$ cat src/rtl/pipe_latch_elastic_if.sv
// Handshake and status bundle for pipe_latch_elastic.
// master drives the stage controls and payload; slave is the buffer itself.
interface pipe_latch_elastic_if #(
    parameter int WIDTH = 64,
    parameter int DEPTH = 2,
    parameter int CNT_W = 16
);
    localparam int AW = $clog2(DEPTH);

    logic [1:0]       ctr;
    logic             in_valid;
    logic             in_ready;
    logic [WIDTH-1:0] data_in;
    logic             out_valid;
    logic             out_ready;
    logic [WIDTH-1:0] data_out;
    logic [AW:0]      occupancy;
    logic [CNT_W-1:0] stall_cnt;
    logic [CNT_W-1:0] flush_cnt;
    logic             illegal_ctr;

    modport master (
        output ctr, in_valid, data_in, out_ready,
        input  in_ready, out_valid, data_out, occupancy, stall_cnt, flush_cnt, illegal_ctr
    );

    modport slave (
        input  ctr, in_valid, data_in, out_ready,
        output in_ready, out_valid, data_out, occupancy, stall_cnt, flush_cnt, illegal_ctr
    );
endinterface

$ cat src/rtl/pipe_latch_elastic.sv
// Elastic pipeline stage latch: DEPTH-entry circular buffer with stall/flush
// control, sticky reserved-code flag and saturating stall/flush counters.
module pipe_latch_elastic #(
    parameter int WIDTH = 64,
    parameter int DEPTH = 2,
    parameter int CNT_W = 16,
    localparam int AW   = $clog2(DEPTH)
) (
    input logic                clk,
    input logic                rst,
    pipe_latch_elastic_if.slave bus
);
    localparam logic [AW:0] FULL = (AW+1)'(DEPTH);

    logic [WIDTH-1:0] mem [DEPTH];
    logic [AW-1:0]    wr_ptr, rd_ptr;
    logic [AW:0]      count;
    logic [CNT_W-1:0] stall_cnt, flush_cnt;
    logic             illegal_ctr;

    logic             flush, stall, push, pop, out_valid;
    logic [CNT_W:0]   flush_sum;

    // Reserved code 11 shares the flush path; only ctr[1] matters here.
    assign flush     = bus.ctr[1];
    assign stall     = (bus.ctr == 2'b01);
    assign out_valid = (count != '0);

    // in_ready ignores out_ready so no comb path runs downstream->upstream.
    assign bus.in_ready = (count != FULL) && !flush;
    assign push         = bus.in_valid && bus.in_ready;
    assign pop          = out_valid && bus.out_ready && (bus.ctr == 2'b00);

    assign flush_sum = {1'b0, flush_cnt} + (CNT_W+1)'(count);

    always_ff @(posedge clk) begin
        if (push) mem[wr_ptr] <= bus.data_in;
    end

    always_ff @(posedge clk) begin
        if (rst) begin
            wr_ptr      <= '0;
            rd_ptr      <= '0;
            count       <= '0;
            stall_cnt   <= '0;
            flush_cnt   <= '0;
            illegal_ctr <= 1'b0;
        end else begin
            if (push) wr_ptr <= wr_ptr + 1'b1;

            if (flush) begin
                // push is blocked while flushing, so wr_ptr is stable this edge
                rd_ptr    <= wr_ptr;
                count     <= '0;
                flush_cnt <= flush_sum[CNT_W] ? '1 : flush_sum[CNT_W-1:0];
            end else begin
                if (pop) rd_ptr <= rd_ptr + 1'b1;
                case ({push, pop})
                    2'b10:   count <= count + 1'b1;
                    2'b01:   count <= count - 1'b1;
                    default: count <= count;
                endcase
            end

            if (stall && out_valid && (stall_cnt != '1)) stall_cnt <= stall_cnt + 1'b1;
            if (bus.ctr == 2'b11) illegal_ctr <= 1'b1;
        end
    end

    assign bus.out_valid   = out_valid;
    assign bus.data_out    = out_valid ? mem[rd_ptr] : '0;
    assign bus.occupancy   = count;
    assign bus.stall_cnt   = stall_cnt;
    assign bus.flush_cnt   = flush_cnt;
    assign bus.illegal_ctr = illegal_ctr;
endmodule

$ cat src/flat_wrapper.sv
// flat-port wrapper written by rule: the top's interface ports become plain ports
module pipe_latch_elastic_flat 
#(
    parameter int WIDTH = 64,
    parameter int DEPTH = 2,
    parameter int CNT_W = 16,
    localparam int AW   = $clog2(DEPTH)
)
  (clk, rst, bus_ctr, bus_in_valid, bus_data_in, bus_out_ready, bus_in_ready, bus_out_valid, bus_data_out, bus_occupancy, bus_stall_cnt, bus_flush_cnt, bus_illegal_ctr);
  pipe_latch_elastic_if #(.WIDTH(WIDTH), .DEPTH(DEPTH), .CNT_W(CNT_W)) bus_i ();
  input logic clk;
  input logic rst;
  input wire logic [$bits(bus_i.ctr)-1:0] bus_ctr;
  input wire logic [$bits(bus_i.in_valid)-1:0] bus_in_valid;
  input wire logic [$bits(bus_i.data_in)-1:0] bus_data_in;
  input wire logic [$bits(bus_i.out_ready)-1:0] bus_out_ready;
  output wire logic [$bits(bus_i.in_ready)-1:0] bus_in_ready;
  output wire logic [$bits(bus_i.out_valid)-1:0] bus_out_valid;
  output wire logic [$bits(bus_i.data_out)-1:0] bus_data_out;
  output wire logic [$bits(bus_i.occupancy)-1:0] bus_occupancy;
  output wire logic [$bits(bus_i.stall_cnt)-1:0] bus_stall_cnt;
  output wire logic [$bits(bus_i.flush_cnt)-1:0] bus_flush_cnt;
  output wire logic [$bits(bus_i.illegal_ctr)-1:0] bus_illegal_ctr;
  assign bus_i.ctr = bus_ctr;
  assign bus_i.in_valid = bus_in_valid;
  assign bus_i.data_in = bus_data_in;
  assign bus_i.out_ready = bus_out_ready;
  assign bus_in_ready = bus_i.in_ready;
  assign bus_out_valid = bus_i.out_valid;
  assign bus_data_out = bus_i.data_out;
  assign bus_occupancy = bus_i.occupancy;
  assign bus_stall_cnt = bus_i.stall_cnt;
  assign bus_flush_cnt = bus_i.flush_cnt;
  assign bus_illegal_ctr = bus_i.illegal_ctr;
  pipe_latch_elastic #(.WIDTH(WIDTH), .DEPTH(DEPTH), .CNT_W(CNT_W)) u_core (.clk(clk), .rst(rst), .bus(bus_i));
endmodule
$ cat config.mk
export PLATFORM = ihp-sg13g2
export DESIGN_NAME = pipe_latch_elastic_flat
export DESIGN_NICKNAME = d
export VERILOG_FILES = /design/src/rtl/pipe_latch_elastic_if.sv /design/src/rtl/pipe_latch_elastic.sv /design/src/flat_wrapper.sv
export SDC_FILE = /design/constraint.sdc
export NUM_CORES = 1
export LEC_CHECK = 0
export BUFFER_PORTS_ARGS = -buffer_cell sg13g2_buf_2
export CAP_MARGIN = 0
export CORE_MARGIN = 24
export CORE_UTILIZATION = 38
export DETAILED_ROUTE_END_ITERATION = 8
export PLACE_DENSITY_LB_ADDON = 0.08
export SYNTH_ARGS = -nofsm -noshare
export SYNTH_HDL_FRONTEND = slang
export SYNTH_SLANG_ARGS = --single-unit
$ cat constraint.sdc
create_clock -name clk -period 2 [get_ports clk]
set_clock_uncertainty 0.1 [all_clocks]
set_input_delay 0.5 -clock clk [delete_from_list [all_inputs] [get_ports clk]]
set_output_delay 0.5 -clock clk [all_outputs]
set_load 0.005 [all_outputs]
# After elaboration in Yosys (flattened, before gate mapping)
# Memories as Yosys holds them, arrays and structs flattened. A register that Yosys moved wholly into a read port is not among the register bits.
# Cells that the tools add are included.
[totals]
ff_bits = 37
ram_bits = 128
inputBits = 70
output_inout_bits = 101
wordCells = 40
n_memories = 1
[op_classes]
add_sub_neg = 6
eq_ne = 6
mux = 9
n_reduce_logical = 12
[mem_list]
columns = ["memory", "words", "word_bits", "rd", "rd_clocked_by_memory_dff", "write_ports", "line", "rtl"]
rows = [
  ["u_core.mem", 2, 64, 1, 1, 1, "pipe_latch_elastic.sv:15", "logic [WIDTH-1:0] mem [DEPTH];"],
]
[op_table]
columns = ["operator", "count"]
rows = [
  ["$mux W64", 1],
  ["$add A16 B2 Y17", 1],
  ["$add A16 B1 Y16 const B", 1],
  ["$mux W16", 1],
  ["$ne A16 B16 Y1 const B", 1],
  ["$logic_and A1 B1 Y1", 6],
  ["$mux W1", 6],
  ["$reduce_bool A2 Y1", 3],
  ["$eq A2 B1 Y1 const B", 2],
  ["$eq A2 B2 Y1 const B", 2],
  ["$pmux W2 S2", 1],
  ["$add A1 B1 Y1 const B", 2],
  ["$add A2 B1 Y2 const B", 1],
  ["$logic_not A2 Y1", 1],
  ["$ne A2 B2 Y1 const B", 1],
  ["$reduce_or A2 Y1", 1],
  ["$sub A2 B1 Y2 const B", 1],
  ["$logic_not A1 Y1", 1],
]

# Logic depth before layout (Yosys ltp)
# Gate-level depths: netlist (run 1).
[depth]
word_depth = 7
ltp_mapped = 8
ltp_nobuf = 6

# Least setup slack after synthesis (run 1)
# No wires, ideal clock.
[synth_path]
path_type = "input-to-reg"
start = "input port bus_ctr[1]"
end = "register u_core.stall_cnt[11], in the netlist u_core.bus.stall_cnt[11]"
t_arrival_ps = 1359
required_time_ps = 1778
path_slack_ps = 419
cell_stages = 7
path_cell_list = "buf_1 nor2b_1 nand3b_1 buf_1 nor3_1 and3_1 mux2_1"
[synth_via]
elab_chain_cells = 3
[synth_lines]
columns = ["element", "line", "rtl"]
rows = [
  ["start: declaration", "flat_wrapper.sv:13", "input wire logic [$bits(bus_i.ctr)-1:0] bus_ctr;"],
  ["$eq A2 B1 Y1", "pipe_latch_elastic.sv:26", "assign stall = (bus.ctr == 2'b01);"],
  ["$logic_and A1 B1 Y1 (2 in series)", "pipe_latch_elastic.sv:65", "if (stall && out_valid && (stall_cnt != '1)) stall_cnt <= stall_cnt + 1'b1;"],
  ["end signal: assignment", "pipe_latch_elastic.sv:65", ""],
  ["end: declaration", "pipe_latch_elastic.sv:18", "logic [CNT_W-1:0] stall_cnt, flush_cnt;"],
]
# No other way between the ends.
# A chain may end at the register's enable or synchronous reset.

# Worst setup path after layout (run 1)
[layout_path]
start = "register u_core.count[0], in the netlist u_core.bus.occupancy[0]"
end = "output port bus_data_out[18]"
[layout_via]
elab_chain_cells = 2
[layout_lines]
columns = ["element", "line", "rtl"]
rows = [
  ["start: declaration", "pipe_latch_elastic.sv:17", "logic [AW:0] count;"],
  ["start signal: assignment", "pipe_latch_elastic.sv:59", "2'b10: count <= count + 1'b1;"],
  ["start signal: assignment", "pipe_latch_elastic.sv:60", "2'b01: count <= count - 1'b1;"],
  ["start signal: assignment", "pipe_latch_elastic.sv:61", "default: count <= count;"],
  ["$reduce_bool A2 Y1", "pipe_latch_elastic.sv:27", "assign out_valid = (count != '0);"],
  ["$mux W64", "pipe_latch_elastic.sv:71", "assign bus.data_out = out_valid ? mem[rd_ptr] : '0;"],
  ["end: declaration", "flat_wrapper.sv:19", "output wire logic [$bits(bus_i.data_out)-1:0] bus_data_out;"],
]
# No other way between the ends.

==> results.sh, run 1 <==
export IMPL_grt_pass1_vias=6416
export IMPL_finalWirelength_mm=28.1
export IMPL_finish_instance_area_sq_um=18800
export IMPL_required_ns=1.40
export IMPL_peakVddDrop_mv=10.6
export IMPL_fp_row_count=50
export IMPL_worstMarginPinSlew_ns=0.337
export IMPL_clock_tree_htree_level_count=5
export IMPL_ys_seq_elements=166
export IMPL_track_usage_pct=6.41
export IMPL_antenna_found_initial=0
export IMPL_die_h_um=241
export IMPL_vias_per_cell=5.11
export IMPL_finalPower_mw=9.91
export IMPL_drc=0
export IMPL_seq_area_frac_synth_pct=57.2
export IMPL_n_antenna_cell=0
export IMPL_drv_fanout=1
export IMPL_ys_warn_count=1
export IMPL_grt_pass1_wl_mm=42.9
export IMPL_routed_via_count=5803
export IMPL_area_delta_synth_final_pct=32.0
export IMPL_dpl_cell_area_sq_um=17200
export IMPL_cts_root_buf="buf_8"
export IMPL_core_sq_um=36500
export IMPL_first_pass_iters=4
export IMPL_drive_gt1_share_pct=21.9
export IMPL_tapcell_inserted=0
export IMPL_dp_final_hpwl_mm=22.1
export IMPL_hold_path_depth=2
export IMPL_post_route_period_util_pct=93.6
export IMPL_nets=1202
export IMPL_clk_transition_reported_paths_ns=0.03
export IMPL_leakage_nw=1220
export IMPL_post_place_ws_ns=0.191
export IMPL_cp_arrival_ns=1.27
export IMPL_status="finished, violations left"
export IMPL_clock_sinks=166
export IMPL_cts_max_path_buffers=3
export IMPL_hold_buffers=0
export IMPL_violations="fanout limit"
export IMPL_reg2regPathDepth=9
export IMPL_wl_per_cell_um=24.7
export IMPL_grt_max_degree=17
export IMPL_finalWeightedCongestion=0.554
export IMPL_dp_cells=1080
export IMPL_endpoint_kind="output pin"
export IMPL_fin_util_pct=51.4
export IMPL_cts_inserted_buffers=49
export IMPL_mappedNetlistArea_sq_um=14200
export IMPL_die_w_um=241
export IMPL_final_max_slew_viol_count=0
export IMPL_setup_viol=0
export IMPL_clkLatencyLatePin_ns=0.37
export IMPL_cts_tree="done"
export IMPL_port_buffers=170
export IMPL_io_pins=171
export IMPL_tns_ns=0
export IMPL_fillers=2111
export IMPL_start_util_pct=39.0
export IMPL_synth_distinct_cells=31
export IMPL_hold_violations=0
export IMPL_syn_avg_cell_area_sq_um=19.7
export IMPL_crit_path_max_fanout=7
export IMPL_holdWs_ns=0.194
export IMPL_hold_path_class="reg2reg"
export IMPL_relSlewSlack_pct=86.6
export IMPL_power_density_nw_per_um2=529
export IMPL_final_cells=1136
export IMPL_setup_slack_ns=0.127
export IMPL_fin_crit_ns=1.87
export IMPL_critPathKind="reg2out"
export IMPL_max_freq_ghz=0.534
export IMPL_drt_iter0_drc=192
export IMPL_overflow=0
export IMPL_drv_cap=0
export IMPL_syn_inst=720
export IMPL_antenna_left=0
export IMPL_startpoint_type="register"
export IMPL_dieArea_sq_um=58300
==> flip-flops by register name, indices dropped and copies added, names as in the netlist, named ones only <==
name / flops
u_core.mem: 128
u_core.bus.flush_cnt: 16
u_core.bus.stall_cnt: 16
u_core.bus.occupancy: 2
u_core.bus.illegal_ctr: 1
u_core.rd_ptr: 1
u_core.wr_ptr: 1
==> routing by layer <==
layer | global-route usage, % | wire [um] | vias to the layer above
Metal1 | - | - | 3259
Metal2 | 14.9 | 14700 | 2522
Metal3 | 11.1 | 13300 | 22
Metal4 | 0 | 122 | 0
Metal5 | 0 | 0 | -
==> final timing paths <==
path | start | to | slack [ns]
setup / recovery | u_core.bus.occupancy[0]$_SDFFE_PP0P_ | bus_data_out[18] | 0.13
hold / removal | u_core.bus.illegal_ctr$_SDFFE_PP0P_ | u_core.bus.illegal_ctr$_SDFFE_PP0P_ | 0.19
setup reg to reg | u_core.bus.occupancy[0]$_SDFFE_PP0P_ | u_core.mem[0][31]$_DFFE_PP_ | 0.37
hold reg to reg | u_core.bus.illegal_ctr$_SDFFE_PP0P_ | u_core.bus.illegal_ctr$_SDFFE_PP0P_ | 0.19
==> logic make-up after synthesis <==
kind of cell	after synthesis	synth area share, %
buf+inv	62	3.36
compound gates	106	6.93
mux	130	16.6
xor+xnor	9	0.919
flops	166	57.2
other cells	1	0.0511
simple gates	246	14.9
==> power breakdown <==
group          internal, mW  total, mW  switching (mW)
sequential             5.37       5.59           0.220
clock                  2.38       3.46            1.08
combinational         0.532      0.860           0.328
==> worst max-delay path, stage by stage (launching register included) <==
cell and delay (ns):
dfrbpq_1 0.26, nor2_2 0.11, buf_2 0.15, buf_1 0.14
a21oi_1 0.14, buf_2 0.11
==> what timing repair did <==
action	in CTS	in global routing
pin swaps	0	1
gates resized for setup	3	1
setup buffers	0	1
endpoints found under the setup margin	13	46
endpoints found under the hold margin	0	0
==> layout by cell type (no fill, tap or decap), types with 2 or more instances in the layout <==
cell / n
buf_8: 36
nand2b_1: 68
buf_4: 6
and3_1: 6
mux2_1: 130
xor2_1: 3
o21ai_1: 14
a21oi_1: 87
nand4_1: 7
and2_1: 8
nand2_1: 78
nor4_1: 3
inv_1: 19
tiehi: 166
nor2_1: 28
dfrbpq_1: 165
a221oi_1: 4
nand3_1: 8
buf_2: 188
buf_1: 48
buf_16: 16
or3_1: 2
xnor2_1: 6
nor2b_1: 9
or2_1: 2
and4_1: 4
nor3_1: 19
==> synth_stat cells <==
cell	n	area [sq um]
a21oi_1	87	789
a221oi_1	4	58.1
a22oi_1	1	10.8
and2_1	8	72.6
and3_1	6	76.2
and4_1	4	58.1
buf_1	32	232
buf_2	15	136
buf_4	1	14.5
buf_8	1	23.6
dfrbpq_1	166	8130
inv_1	13	70.8
mux2_1	130	2360
nand2_1	78	566
nand2_2	1	10.9
nand2b_1	68	617
nand3_1	8	72.6
nand3b_1	1	12.7
nand4_1	7	76.2
nor2_1	28	203
nor2_2	1	10.9
nor2b_1	9	81.6
nor3_1	19	172
nor4_1	3	32.7
o21ai_1	14	127
or2_1	2	18.1
or3_1	2	25.4
or4_1	1	14.5
tiehi	1	7.26
xnor2_1	6	87.1
xor2_1	3	43.5
==> cell type report <==
cell class	count	area, sq um	share of cell area [%]
Sequential cell	166	8130	43.4
Clock buffer	49	1500	8.02
Multi-Input combinational cell	491	5600	29.8
Clock inverter	6	32.7	0.174
Tie cell	166	1200	6.42
Timing Repair Buffer	245	2210	11.8
Inverter	13	70.8	0.377
No activity file was read; power rests on OpenSTA's default activity.
==> run 2, diff against run 1 <==
--- a/config.mk
+++ b/config.mk
@@ -11,6 +11,7 @@
 export CORE_UTILIZATION = 38
 export DETAILED_ROUTE_END_ITERATION = 8
 export PLACE_DENSITY_LB_ADDON = 0.08
+export RECOVER_POWER = 50
 export SYNTH_ARGS = -nofsm -noshare
 export SYNTH_HDL_FRONTEND = slang
 export SYNTH_SLANG_ARGS = --single-unit
==> run 2 against run 1 <==
Effect of this change:
- the flow still finishes with violations (fanout limit)
- flip-flop and latch count stayed put
- global-route usage stayed put
- maximum frequency stayed put
- combinational power about the same
- wire length about the same
- clock power barely moved
- total power hardly changed
- highest routed layer unchanged
==> results.sh, run 2 (synthesis gave the netlist of run 1 again) <==
export IMPL_status="finished, violations left"
export IMPL_violations="fanout limit"
export IMPL_reg_top3="u_core.mem x128, u_core.bus.flush_cnt x16, u_core.bus.stall_cnt x16"
export IMPL_hold_buffers=0
export IMPL_die_h_um=241
export IMPL_dr_wl_metal3_mm=13.3
export IMPL_drv_cap=0
export IMPL_dp_final_hpwl_mm=22.1
export IMPL_finalPower_mw=9.91
export IMPL_clock_sinks=166
export IMPL_drc=0
export IMPL_drive_gt1_share_pct=21.2
export IMPL_worstMarginPinSlew_ns=0.337
export IMPL_grt_pass1_wl_mm=42.9
export IMPL_metal2_length_mm=14.7
export IMPL_hold_violations=0
export IMPL_metal4WireLength_um=122
export IMPL_setup_viol=0
export IMPL_largest_reg_flops=128
export IMPL_clk_transition_reported_paths_ns=0.03
export IMPL_fin_util_pct=51.4
export IMPL_cts_tree="done"
export IMPL_dieArea_sq_um=58300
export IMPL_post_place_ws_ns=0.191
export IMPL_leakage_nw=1220
export IMPL_crit_path_max_fanout=7
export IMPL_power_density_nw_per_um2=529
export IMPL_mostFrequentLayoutCells="buf_2 (180), tiehi (166), dfrbpq_1 (165)"
export IMPL_drv_fanout=1
export IMPL_cp_arrival_ns=1.27
export IMPL_vias_per_cell=5.11
export IMPL_relSlewSlack_pct=86.6
export IMPL_track_usage_pct=6.41
export IMPL_setup_slack_ns=0.127
export IMPL_min_from="u_core.bus.illegal_ctr$_SDFFE_PP0P_"
export IMPL_fp_row_count=50
export IMPL_holdWs_ns=0.194
export IMPL_setup_worst_path_start="u_core.bus.occupancy[0]$_SDFFE_PP0P_"
export IMPL_largest_register="u_core.mem"
export IMPL_cts_inserted_buffers=49
export IMPL_area_delta_synth_final_pct=31.9
export IMPL_overflow=0
export IMPL_clock_tree_htree_level_count=5
export IMPL_endpoint_kind="output pin"
export IMPL_critPathKind="reg2out"
export IMPL_first_pass_iters=4
export IMPL_die_w_um=241
export IMPL_final_max_slew_viol_count=0
export IMPL_routed_via_count=5803
export IMPL_hold_path_class="reg2reg"
export IMPL_grt_max_degree=17
export IMPL_port_buffers=170
export IMPL_cts_root_buf="buf_8"
export IMPL_tapcell_inserted=0
export IMPL_grt_pass1_vias=6416
export IMPL_clkLatencyLatePin_ns=0.37
export IMPL_wl_per_cell_um=24.7
export IMPL_io_pins=171
export IMPL_antenna_left=0
export IMPL_start_util_pct=39.0
export IMPL_dpl_cell_area_sq_um=17200
export IMPL_core_sq_um=36500
export IMPL_fin_crit_ns=1.87
export IMPL_peakVddDrop_mv=10.6
export IMPL_required_ns=1.40
export IMPL_final_common_cell="buf_2"
export IMPL_post_route_period_util_pct=93.6
export IMPL_r2r_start="u_core.bus.occupancy[0]$_SDFFE_PP0P_"
export IMPL_max_freq_ghz=0.534
export IMPL_n_antenna_cell=0
export IMPL_reg2regPathDepth=9
export IMPL_finish_instance_area_sq_um=18700
export IMPL_cts_max_path_buffers=3
export IMPL_finalWeightedCongestion=0.554
export IMPL_startpoint_type="register"
export IMPL_finalWirelength_mm=28.1
export IMPL_antenna_found_initial=0
export IMPL_drt_iter0_drc=197
export IMPL_hold_path_depth=2
export IMPL_nets=1202
run 2: changes by cell type in the layout (fill, tap and decap cells not counted):
cell and change:
buf_2 -8, buf_1 +8
run 2: final cells by class:
cell class                 count  area, sq um
clock buffer                  49         1500
clock inverter                 6         32.7
fill                        2113        17700
inverter                      13         70.8
multi-input combinational    491         5600
sequential                   166         8130
tie                          166         1200
timing repair buffer         245         2200
run 2: per-stage QoR:
step                      instances   TNS, ns
after global placement         1080         0
final                          1136         0
after CTS                      1135         0
after floorplan                 885         0
after detailed placement       1080         0
after global routing           1136  -0.00379
run 2: critical path: stages (launching register included):
cell      delay (ns)
dfrbpq_1        0.26
nor2_2          0.11
buf_2           0.15
buf_1           0.14
a21oi_1         0.14
buf_2           0.11
run 2: power breakdown:
group	internal (mW)	switching, mW
sequential	5.37	0.220
combinational	0.532	0.328
clock	2.38	1.08
total	8.28	1.63
run 2: routing by layer:
layer	GRT usage (%)	up-vias	share of wire (%)
Metal5	0	-	0
Metal4	0	0	0.43
Metal3	11.1	22	47
Metal2	14.9	2522	52
Metal1	-	3259	-
run 2: what timing repair did:
item,CTS,global route
gates resized for setup,3,1
endpoints found under the setup margin,13,46
gates cloned,0,0
pin swaps,0,1
setup buffers,0,1
run 2: path summary, 6_finish.rpt:
kind	slack, ns	endpoint
min reg2reg	0.19	u_core.bus.illegal_ctr$_SDFFE_PP0P_
max reg2reg	0.36	u_core.mem[0][31]$_DFFE_PP_
max	0.13	bus_data_out[18]
min	0.19	u_core.bus.illegal_ctr$_SDFFE_PP0P_
